[src/rtl/seg7_pkg.sv]
// seg7_pkg: shared 7-segment types, active-low digit patterns and monitor states.
package seg7_pkg;
  typedef logic [3:0] digit_t;
  typedef logic [6:0] seg_t;
  localparam seg_t SEG7_PATTERN [10] = '{
    7'b1000000, 7'b1111001, 7'b0100100, 7'b0110000, 7'b0011001,
    7'b0010010, 7'b0000010, 7'b1111000, 7'b0000000, 7'b0010000
  };
  localparam seg_t SEG_BLANK = 7'h7F;
  typedef enum logic [1:0] {SEARCH, TRACK, LOCKED} mon_state_t;
endpackage

[src/rtl/seg7_decode.sv]
// seg7_decode: active-low 7-segment pattern to digit, with a legal-pattern flag.
module seg7_decode
  import seg7_pkg::*;
(
  input  logic [6:0] seg,
  output logic [3:0] digit,
  output logic       legal
);
  always_comb begin
    digit = '0;
    legal = 1'b0;
    for (int i = 0; i < 10; i++) begin
      if (seg == SEG7_PATTERN[i]) begin
        digit = 4'(i);
        legal = 1'b1;
      end
    end
  end
endmodule

[src/rtl/seg7_sequence_monitor.sv]
// seg7_sequence_monitor: glitch-filtered 7-segment read-back that tracks a programmed digit sequence.
// Define SEG7_MON_REVERSE_EN to accept a direction reversal while locked as a legal step.
module seg7_sequence_monitor
  import seg7_pkg::*;
#(
  parameter int          NUM_DIGITS    = 5,
  parameter logic [31:0] SEQ           = 32'h00052849,
  parameter int          STABLE_CYCLES = 4
) (
  input  logic        clk,
  input  logic        reset,
  input  logic [6:0]  seg_n,
  output logic [3:0]  digit,
  output logic        digit_valid,
  output logic        locked,
  output logic [2:0]  position,
  output logic        dir_fwd,
  output logic        err,
  output logic [7:0]  err_count,
  output logic [15:0] step_count
);
`ifdef SEG7_MON_REVERSE_EN
  localparam bit REVERSE_EN = 1'b1;
`else
  localparam bit REVERSE_EN = 1'b0;
`endif
  localparam int CW = $clog2(STABLE_CYCLES);
  localparam logic [CW-1:0] CNT_MAX = CW'(STABLE_CYCLES - 1);
  localparam logic [CW-1:0] CNT_PRE = CW'(STABLE_CYCLES - 2);
  localparam logic [2:0] LAST = 3'(NUM_DIGITS - 1);

  seg_t seg_q, acc;
  logic [CW-1:0] cnt;
  mon_state_t state, state_d;
  digit_t dec;
  logic legal, same, accept, hit, dir_d, err_d;
  logic [2:0] idx, nxt, prv, exp_pos, rev_pos, pos_d;
  logic [7:0] err_count_d;
  logic [15:0] step_count_d;

  // index 0 lives in the highest used nibble
  function automatic digit_t seq_at(logic [2:0] i);
    return SEQ[(NUM_DIGITS - 1 - int'(i)) * 4 +: 4];
  endfunction

  seg7_decode u_decode (.seg(seg_q), .digit(dec), .legal(legal));

  // accept on the edge that completes STABLE_CYCLES identical samples
  assign same = seg_n == seg_q;
  assign accept = same && cnt >= CNT_PRE && seg_q != acc;
  assign locked = state == LOCKED;
  assign nxt = position == LAST ? 3'd0 : position + 3'd1;
  assign prv = position == 3'd0 ? LAST : position - 3'd1;
  assign exp_pos = dir_fwd ? nxt : prv;
  assign rev_pos = dir_fwd ? prv : nxt;

  always_comb begin
    hit = 1'b0;
    idx = '0;
    for (int i = 0; i < NUM_DIGITS; i++) begin
      if (legal && seq_at(3'(i)) == dec) begin
        hit = 1'b1;
        idx = 3'(i);
      end
    end
  end

  always_comb begin
    state_d = state;
    pos_d = position;
    dir_d = dir_fwd;
    err_d = 1'b0;
    err_count_d = err_count;
    step_count_d = step_count;
    if (accept) begin
      case (state)
        SEARCH: begin
          state_d = hit ? TRACK : SEARCH;
          pos_d = hit ? idx : position;
        end
        TRACK: begin
          if (hit && idx == nxt) begin
            state_d = LOCKED;
            pos_d = nxt;
            dir_d = 1'b1;
          end else if (hit && idx == prv) begin
            state_d = LOCKED;
            pos_d = prv;
            dir_d = 1'b0;
          end else if (hit) begin
            pos_d = idx;
          end else begin
            state_d = SEARCH;
          end
        end
        LOCKED: begin
          if (hit && idx == exp_pos) begin
            pos_d = exp_pos;
            step_count_d = step_count + 16'd1;
          end else if (REVERSE_EN && hit && idx == rev_pos) begin
            pos_d = rev_pos;
            dir_d = !dir_fwd;
            step_count_d = step_count + 16'd1;
          end else begin
            err_d = 1'b1;
            err_count_d = err_count == 8'hFF ? err_count : err_count + 8'd1;
            state_d = SEARCH;
          end
        end
        default: state_d = SEARCH;
      endcase
    end
  end

  always_ff @(posedge clk) begin
    if (reset) begin
      seg_q <= SEG_BLANK;
      acc <= SEG_BLANK;
      cnt <= '0;
      state <= SEARCH;
      digit <= '0;
      digit_valid <= 1'b0;
      position <= '0;
      dir_fwd <= 1'b0;
      err <= 1'b0;
      err_count <= '0;
      step_count <= '0;
    end else begin
      seg_q <= seg_n;
      cnt <= !same ? '0 : cnt == CNT_MAX ? cnt : cnt + CW'(1);
      acc <= accept ? seg_q : acc;
      digit <= accept && legal ? dec : digit;
      digit_valid <= accept && legal;
      state <= state_d;
      position <= pos_d;
      dir_fwd <= dir_d;
      err <= err_d;
      err_count <= err_count_d;
      step_count <= step_count_d;
    end
  end
endmodule

[config.mk]
export PLATFORM = asap7
export DESIGN_NAME = seg7_sequence_monitor
export DESIGN_NICKNAME = d
export VERILOG_FILES = /design/src/rtl/seg7_pkg.sv /design/src/rtl/seg7_decode.sv /design/src/rtl/seg7_sequence_monitor.sv
export SDC_FILE = /design/constraint.sdc
export NUM_CORES = 1
export LEC_CHECK = 0
export BUFFER_PORTS_ARGS = -buffer_cell BUFx4_ASAP7_75t_R
export CAP_MARGIN = 0
export CELL_PAD_IN_SITES_DETAIL_PLACEMENT = 0
export CELL_PAD_IN_SITES_GLOBAL_PLACEMENT = 1
export CORE_ASPECT_RATIO = 0.7
export CORE_MARGIN = 1
export CORE_UTILIZATION = 46
export CORNER = TC
export CTS_CLUSTER_DIAMETER = 15
export CTS_CLUSTER_SIZE = 14
export DETAILED_ROUTE_END_ITERATION = 12
export PLACE_DENSITY = 0.91
export SLEW_MARGIN = 15
export SYNTH_ARGS = -nofsm -noshare
export SYNTH_HDL_FRONTEND = slang
export SYNTH_SLANG_ARGS = --single-unit
[constraint.sdc]
# times in ps, capacitances in fF
create_clock -name clk -period 396 [get_ports clk]
set_input_delay 79.2 -clock clk [delete_from_list [all_inputs] [get_ports clk]]
set_output_delay 79.2 -clock clk [all_outputs]
set_load 1 [all_outputs]
### Word-level counts from Yosys, hierarchy flattened

Cells that the tools add are included.
W data, S select, Z words.

| cells by class | value |
|---|---|
| order comparisons | 1 |
| bitwise operators | 5 |
| equal/unequal tests | 27 |
| mux-type cells | 45 |
| add/subtract/negate cells | 5 |
| reductions and logical operators | 23 |

Operators with widths:

| cell | count |
|---|---|
| $mux W3 | 14 |
| $eq A7 B5 Y1 const B | 3 |
| $eq A7 B7 Y1 const B | 3 |
| $mux W1 | 21 |
| $add A16 B1 Y16 const B | 1 |
| $eq A7 B6 Y1 const B | 2 |
| $mux W2 | 6 |
| $reduce_and A3 Y1 | 4 |
| $logic_and A1 B1 Y1 | 11 |
| $eq A3 B3 Y1 | 3 |
| $pmux W3 S3 | 1 |
| $add A8 B1 Y8 const B | 1 |
| $eq A3 B4 Y1 const A | 2 |
| $eq A4 B4 Y1 const A | 2 |
| $eq A8 B8 Y1 const B | 1 |
| $mux W4 | 2 |
| $eq A7 B2 Y1 const B | 1 |
| $eq A7 B7 Y1 | 1 |
| $logic_not A7 Y1 | 1 |
| $ne A7 B7 Y1 | 1 |
| $pmux W2 S3 | 1 |
| $not A1 Y1 | 5 |
| $eq A2 B2 Y1 const B | 2 |
| $eq A2 B4 Y1 const A | 1 |
| 16 further kinds | 16 |

| storage, ports and cells | value |
|---|---|
| bits in registers | 52 |
| bits of input ports | 9 |
| output and inout bits | 35 |
| logic and storage cells | 117 |

### Logic depth before layout (Yosys ltp)

Gate-level depths: netlist of run 1.

| logic depth | value |
|---|---|
| word-level depth | 21 |
| mapped depth | 11 |

### Modules after synthesis

A second synthesis of run 1 with hierarchy kept.

| second synthesis, totals | value |
|---|---|
| cells, all modules | 391 |
| area total of the unflattened synthesis | 48.799 um2 |

Modules (own cells, without submodules):

| module | area each (um2) | sequential area each (um2) | instances | cells each |
|---|---|---|---|---|
| seg7_sequence_monitor | 45.796 | 15.163 | 1 | 359 |
| seg7_decode | 3.003 | 0.000 | 1 | 32 |

### Worst setup path before layout of run 1

No wires, ideal clock.

| path | value |
|---|---|
| kind | reg-to-reg |
| from | register seg_q[2] |
| to | register step_count[4] |
| buffers on the path | 2 |
| period minus slack after synthesis | 382.0 ps |
| slack | 14.0 ps |
| data arrival time | 367.1 ps |
| stages on the path, launching flop included | 10 |
| cell sequence | DFFHQNx1 -> BUFx4f -> AND4x1 -> AND3x1 -> XOR2x2 -> OR5x1 -> BUFx3 -> OR5x1 -> XNOR2x1 -> AND2x4 |

| on the way | value |
|---|---|
| longest elaborated chain between the ends | 19 |

RTL lines:

| element | line | text |
|---|---|---|
| start, declared | seg7_sequence_monitor.sv:32 | `seg_t seg_q, acc;` |
| start signal, assigned | seg7_sequence_monitor.sv:129 | `seg_q <= seg_n;` |
| $eq A7 B7 Y1 | seg7_decode.sv:13 | `if (seg == SEG7_PATTERN[i]) begin` |
| $mux W1 | seg7_decode.sv:13 |  |
| $mux W2 or $mux W1 (tied branches) (2 in series) | seg7_decode.sv:13 |  |
| $mux W3 or $mux W1 (tied branches) (4 in series) | seg7_decode.sv:13 |  |
| $mux W4 or $mux W1 (tied branches) (2 in series) | seg7_decode.sv:13 |  |
| $eq A2 B4 Y1, or another cell as far along | seg7_sequence_monitor.sv:61 | `if (legal && seq_at(3'(i)) == dec) begin` |
| $logic_and A1 B1 Y1 | seg7_sequence_monitor.sv:61 |  |
| $mux W1 | seg7_sequence_monitor.sv:61 |  |
| $mux W3 or $mux W1 (tied branches) (3 in series) | seg7_sequence_monitor.sv:61 |  |
| $eq A3 B3 Y1 or $mux W1 (tied branches) | seg7_sequence_monitor.sv:97, seg7_sequence_monitor.sv:61 |  |
| $logic_and A1 B1 Y1 | seg7_sequence_monitor.sv:97 | `if (hit && idx == exp_pos) begin` |
| $reduce_and A3 Y1 (no line) (*) | n/a |  |
| end signal, assigned | seg7_sequence_monitor.sv:139 | `step_count <= step_count_d;` |
| end, declared | seg7_sequence_monitor.sv:20 | `output logic [15:0] step_count` |

Every way passes the cells marked *; elsewhere a longest branch is shown, timed or not.
A chain may end at the register's enable or synchronous reset.

### Worst setup path after layout of run 1

| path | value |
|---|---|
| from | register seg_q[3] |
| to | register step_count[4] |

Same word-level chain as after synthesis.

==> metrics.txt, run 1 <==
sum of overflow across all layers after global routing 0; antenna violation net count after detailed routing 0; half-perimeter wire length after detailed placement 647.2 um; global-route wire length before repair around 1400 um; Setup-failing EPs final 0; CTS tree done; result of the run completed; worst rel slew slack 0.7243; post-synthesis average cell area roughly 0.13 um2; cells after synthesis 370; depth of the CTS H-tree 2; Place WS -8.493 ps; vertical die dimension 10.40 um; Hold Vio Cnt, Final 0; most area-hungry cell type in the Yosys netlist DFFHQNx1_ASAP7_75t_R; max-cap violation count 0; Critical Path AT around 430 ps; library cell appearing most often on the critical path OR5x1_ASAP7_75t_R; Max IR drop VDD 1.884 mV; Worst-Skew Late Latency ~60 ps; Worst Hold Endpoint seg_q[1]$_SDFF_PP1_; average routed wire per standard cell around 1.7 um; path class of the lowest-slack min-delay path input pin to flop; cell area after synthesis about 46 um2; RR Startpoint seg_q[3]$_SDFF_PP1_; clock-pin slew on the worst setup and hold paths about 30 ps; worst reg-to-reg setup slack just over 10 ps; CP Capture Type flop; vias in the first global route approximately 3.1k; die area 145.7 um2; Port Buffer Count 43; crit start category flop; most used flip-flop cell after synthesis DFFHQNx1_ASAP7_75t_R; area of the placeable core around 97 um2; most common cell after layout, fill and taps aside INVx1_ASAP7_75t_R; number of top-level design ports 44; Reg2Reg Capture Point step_count[4]$_SDFFE_PP0P_; part of the Yosys area used for sequential elements 0.3267; highest-count cells in the layout ignoring fill and taps INVx1_ASAP7_75t_R (51), DFFHQNx1_ASAP7_75t_R (49), BUFx4_ASAP7_75t_R (48); yosys synthesis warning count 1; Die X-Extent between 10 and 15 um; minimum clock period after layout around 390 ps; cell family with the largest share of critical-path delay simple AND/OR/NAND/NOR gates; post-route setup slack ~10 ps; number of flip-flops and latches in the synthesized netlist 52; Worst Tran Pin Value just under 90 ps; post-route DRC violation count 0; Register-to-Register Path Depth 8; sequential standard cell area approximately 15 um2; maximum number of buffers from clock root to sink 2; Post-layout nets between 400 and 500; top cells by area, synth DFFHQNx1_ASAP7_75t_R (33%), NAND2x1_ASAP7_75t_R (6.4%), XNOR2x2_ASAP7_75t_R (6.2%); global-route layer with the greatest usage M2; # clock sinks between 50 and 60; CTS Buf Count 5; WL final between 800 and 900 um; Leak Pwr approximately 58 nW; area used by multi-input combinational logic between 20 and 30 um2; M3 track demand over resource 0.1277; slowest stage cell, crit path DFFHQNx1_ASAP7_75t_R; M2 GRT Util 0.1781; final critical-path share of the clock period 0.9744; quantity of hold-fixing buffers added after cts 0; share of layout cells above drive strength 1 0.3656; number of nets in the synthesized netlist between 300 and 400; starting utilization of the core area 0.4801; maximum number of pins on one net before global-route repair 28; Iteration-0 DRC Markers a little under 90; ANT cells 0; fill cell count approximately 510; max-slew violation total from the final report 0; data required time at the worst endpoint between 400 and 500 ps; post-synth top area share 0.3267; max frequency between 2 and 3 GHz; Clock Skew 4.907 ps; crit-path max cell delay 80 ps; Row Count 30; Critical Path, Cell by Cell XOR2x1 > NAND2x1 > OR3x1 > OR4x1 > OR5x1 > OR5x1 > XNOR2x1 > AND2x4; Detailed Routing Iterations Pass 1 4; beginning of the worst hold path seg_n[1]; setup tns final 0 ps; Critical Path Fanout Max 8; hold depth 2; RSZ-0062 raised after global routing no; count of buffer and inverter cells on the critical path 0; overall via count from detail_route between 3k and 4k; Layout area overhead 16.97%; Clk Tree Root Cell BUFx4_ASAP7_75t_R; average via count per standard cell ~6.7; Pwr Total about 0.29 mW; final estimated routing congestion in global placement 0.5489; global-route usage over all layers 0.07169; kind of critical path flop to flop; total power per unit cell area roughly 5400 nW/um2; Post-synth ARST share 0; global routing usage on M4 0.02678; distinct cell type count after synthesis 36
-- timing repair --
action / CTS / global route
gates resized for setup: 1 / 3
pin swaps: 0 / 2
setup endpoints to repair: 1 / 1
setup buffers: 0 / 2
-- routing by layer --
| layer | wire length (um) | up-vias |
|---|---|---|
| M7 | 0 | - |
| M6 | 0 | 0 |
| M5 | 26 | 0 |
| M4 | 81 | 32 |
| M3 | 366 | 176 |
| M2 | 364 | 1701 |
| M1 | - | 1321 |
-- synth_stat cells, types with 11 or more instances --
cell,instances
AND2x2_ASAP7_75t_R,18
AND3x1_ASAP7_75t_R,13
AO21x1_ASAP7_75t_R,20
BUFx2_ASAP7_75t_R,12
DFFHQNx1_ASAP7_75t_R,52
INVx1_ASAP7_75t_R,52
NAND2x1_ASAP7_75t_R,34
OR2x2_ASAP7_75t_R,14
OR3x1_ASAP7_75t_R,17
OR4x1_ASAP7_75t_R,11
XNOR2x2_ASAP7_75t_R,18
-- through the flow --
step | hold slack (ps) | util | area, um2 | std cells
floorplan | 51.94 | - | 46.41 | 370
detailed placement | 53.95 | 0.5439 | 52.58 | 474
global route | 43.57 | 0.5615 | 54.28 | 484
CTS | 45.86 | 0.5593 | 54.06 | 482
finish | 46.40 | 0.5615 | 54.28 | 484
global placement | 53.52 | 0.5439 | 52.58 | 474
-- sequential cells by signal, summed over array words and instances (netlist names) --
| name | cells |
|---|---|
| err_count | 8 |
| position | 3 |
| digit_valid | 1 |
| acc | 7 |
| err | 1 |
| cnt | 2 |
| seg_q | 7 |
| step_count | 16 |
| digit | 4 |
| state | 2 |
| dir_fwd | 1 |
-- final cells by class --
class	count	share of cell area
multi-input combinational	242	0.4940
sequential	52	0.2801
timing repair buffer	68	0.1222
clock inverter	1	0.005909
inverter	54	0.04432
tap	60	0.03223
clock buffer	7	0.02122
-- report_power, final --
group / leakage, nW / total [mW] / switching (mW) / internal (mW)
clock network: 1.76 / 0.114 / 0.0537 / 0.0606
registers: 11.5 / 0.157 / 0.00193 / 0.155
logic: 44.8 / 0.0205 / 0.0107 / 0.00981
-- cell families (layout without fill, tap and decap cells) --
family,Yosys count,count (layout),synth area share
AND/OR/NAND/NOR,141,141,0.2890
XOR/XNOR,35,35,0.1250
buffers and inverters,76,130,0.09551
flip-flops,52,52,0.3267
AO/OA/AOI/OAI,66,66,0.1637
-- how the worst max path moves through the flow --
stage | from | end | slack, ps | cells after the start
6_report | seg_q[3]$_SDFF_PP1_ | step_count[4]$_SDFFE_PP0P_ | 10 | 8
5_1_grt | seg_q[3]$_SDFF_PP1_ | step_count[4]$_SDFFE_PP0P_ | 0.4 | 8
4_1_cts | seg_q[6]$_SDFF_PP1_ | step_count[4]$_SDFFE_PP0P_ | 8 | 8
3_5_place_dp | seg_n[6] | step_count[4]$_SDFFE_PP0P_ | -8 | 9
3_3_place_gp | seg_n[6] | step_count[4]$_SDFFE_PP0P_ | -5 | 9
2_1_floorplan | seg_q[2]$_SDFF_PP1_ | step_count[4]$_SDFFE_PP0P_ | 14 | 9
Power figures use the tool's default switching activity.
==> run 2: changes to the inputs <==
CELL_PAD_IN_SITES_DETAIL_PLACEMENT = default   (was 0)
CELL_PAD_IN_SITES_GLOBAL_PLACEMENT = default   (was 1)
CORE_UTILIZATION = 59   (was 46)
PLACE_DENSITY = 0.92   (was 0.91)
==> metrics.txt, run 2 (synthesis gave the netlist of run 1 again) <==
result of the run completed; crit start category flop; switching power of the nets 0.06795 mW (+2.5%); maximum number of pins on one net before global-route repair 28 (unchanged); CTS Buf Count 5 (unchanged); Detailed Routing Iterations Pass 1 4 (unchanged); max-slew violation total from the final report 0 (unchanged); Layout area overhead 17.66%; final estimated routing congestion in global placement 0.5677 (+3.4%); dpl cell area 52.66 um2 (+0.17%); total power per unit cell area 5033 nW/um2 (-6.3%); cell family with the largest share of critical-path delay simple AND/OR/NAND/NOR gates; slowest stage cell, crit path DFFHQNx1_ASAP7_75t_R; die area 118.7 um2 (-19%); final critical-path share of the clock period 0.9792 (+0.004814); sequential standard cell area 15.21 um2 (unchanged); Critical Path, Cell by Cell XNOR2x2 > OR3x1 > OR4x1 > OR5x1 > OR5x1 > XNOR2x1 > AND2x4; sequential cell fraction of total power 0.570 (+0.032); share of total power in the clock network 0.349 (-0.043); Internal 0.2068 mW (-8.2%); number of top-level design ports 44 (unchanged); sw frac 0.2473 (+0.01991); combinational share of power 0.081 (+0.011); path class of the lowest-slack min-delay path input pin to flop; depth of the CTS H-tree 2 (unchanged); area used by multi-input combinational logic 27.02 um2 (+0.76%); Post-layout nets 439 (+1.6%); Row Count 27 (-10%); average routed wire per standard cell 1.738 um (+0.39%); vias in the first global route 3141 (+0.61%); average via count per standard cell 6.926 (+3.8%); most common cell after layout, fill and taps aside INVx1_ASAP7_75t_R; Worst-Skew Late Latency 62 ps (+2 ps); max frequency 2.579 GHz (-0.49%); Iteration-0 DRC Markers 62 (-29%); clock-pin slew on the worst setup and hold paths 53 ps (+23 ps); Pwr Total 0.2748 mW (-5.7%); # clock sinks 52 (unchanged); CP Capture Type flop; Port Buffer Count 43 (unchanged); number of flip-flops in the largest register 16 (unchanged); Max IR drop VDD 2.240 mV (+19%); worst hold slack 39.49 ps (-6.906 ps); kind of critical path flop to flop; Setup-failing EPs final 0 (unchanged); Post-Layout Inst Area 54.60 um2 (+0.59%); vertical die dimension 9.420 um (-9.5%); Biggest register step_count; Hold Vio Cnt, Final 0 (unchanged); CTS tree done; data required time at the worst endpoint 447 ps (+3 ps); maximum number of buffers from clock root to sink 2 (unchanged); Clock Skew 7.393 ps (+2.486 ps); hold depth 2 (unchanged); library cell appearing most often on the critical path OR5x1_ASAP7_75t_R; global-route wire length before repair 1387 um (-0.22%); registers with the highest flip-flop counts step_count (16), err_count (8); setup tns final 0 ps (unchanged); antenna violation net count after detailed routing 0 (unchanged); global-route usage over all layers 0.08749 (+0.01580); crit-path max cell delay 83 ps (+3 ps); Place WS -13.39 ps (-4.895 ps); overall via count from detail_route 3359 (+4.0%); post-route DRC violation count 0 (unchanged); count of buffer and inverter cells on the critical path 0 (unchanged); share of layout cells above drive strength 1 0.3805 (+0.01494); sum of overflow across all layers after global routing 0 (unchanged); minimum clock period after layout 387.8 ps (+1.906 ps); fill cell count 349 (-31%); Critical Path Fanout Max 8 (unchanged); post-route setup slack 8.241 ps (-1.906 ps); max-cap violation count 0 (unchanged); starting utilization of the core area 0.6046 (+0.1245); Leak Pwr 59.43 nW (+2.4%); highest-count cells in the layout ignoring fill and taps INVx1_ASAP7_75t_R (52), DFFHQNx1_ASAP7_75t_R (49), BUFx4_ASAP7_75t_R (43); half-perimeter wire length after detailed placement 631.5 um (-2.4%); Critical Path AT 439 ps (+4 ps); WL final 843 um (+0.60%); Die X-Extent 12.60 um (-10%); Worst Tran Pin Value 106.3 ps (+18.09 ps); RSZ-0062 raised after global routing yes; stages on the worst setup path 7 (-1); Clk Tree Root Cell BUFx2_ASAP7_75t_R; ANT cells 0 (unchanged); Register-to-Register Path Depth 7 (-1); quantity of hold-fixing buffers added after cts 0 (unchanged); area of the placeable core 76.76 um2 (-21%); worst rel slew slack 0.6677 (-0.05652)
run 2: path summary, 6_finish.rpt:
path / slack [ps] / start / endpoint
max: 8 / seg_q[4]$_SDFF_PP1_ / step_count[4]$_SDFFE_PP0P_
min: 39 / seg_n[1] / seg_q[1]$_SDFF_PP1_
max reg2reg: 8 / seg_q[4]$_SDFF_PP1_ / step_count[4]$_SDFFE_PP0P_
min reg2reg: 53 / err_count[7]$_SDFFE_PP0P_ / err_count[7]$_SDFFE_PP0P_
run 2: timing repair:
| item | 4_1_cts | 5_1_grt |
|---|---|---|
| endpoints found under the setup margin | 3 | 11 |
| gates resized for setup | 2 | 9 |
| endpoints found under the hold margin | 0 | 0 |
| cloned | 0 | 0 |
| setup buffers | 0 | 6 |
| pin swaps | 0 | 9 |
run 2: layout make-up:
cell class                 count  share of cell area
multi-input combinational    242              0.4948
timing repair buffer          75              0.1359
inverter                      54             0.04379
sequential                    52              0.2785
tap                           54             0.02884
clock inverter                 2            0.003471
clock buffer                   6             0.01469
run 2: through the flow:
step           utilization  cells
5_1_grt             0.7113    485
4_1_cts             0.6993    479
3_3_place_gp        0.6860    471
3_5_place_dp        0.6860    471
2_1_floorplan            -    370
6_report            0.7113    485
run 2: layer usage:
layer	vias to the layer above	part of all wire	wire length, um	global-route usage
M4	30	0.13	109	0.02812
M6	0	0	0	0
M7	-	0	0	0
M1	1335	-	-	-
M5	0	0.031	26	0.02782
M2	1747	0.39	328	0.2100
M3	247	0.45	379	0.1609
run 2: power by group through the flow:
stage	combinational, mW	clock [mW]	sequential, mW
5_1_grt	0.0233	0.100	0.157
2_1_floorplan	0.0176	0	0.162
3_3_place_gp	0.0206	0	0.164
4_1_cts	0.0208	0.0961	0.157
3_5_place_dp	0.0208	0	0.164
6_report	0.0223	0.0958	0.157
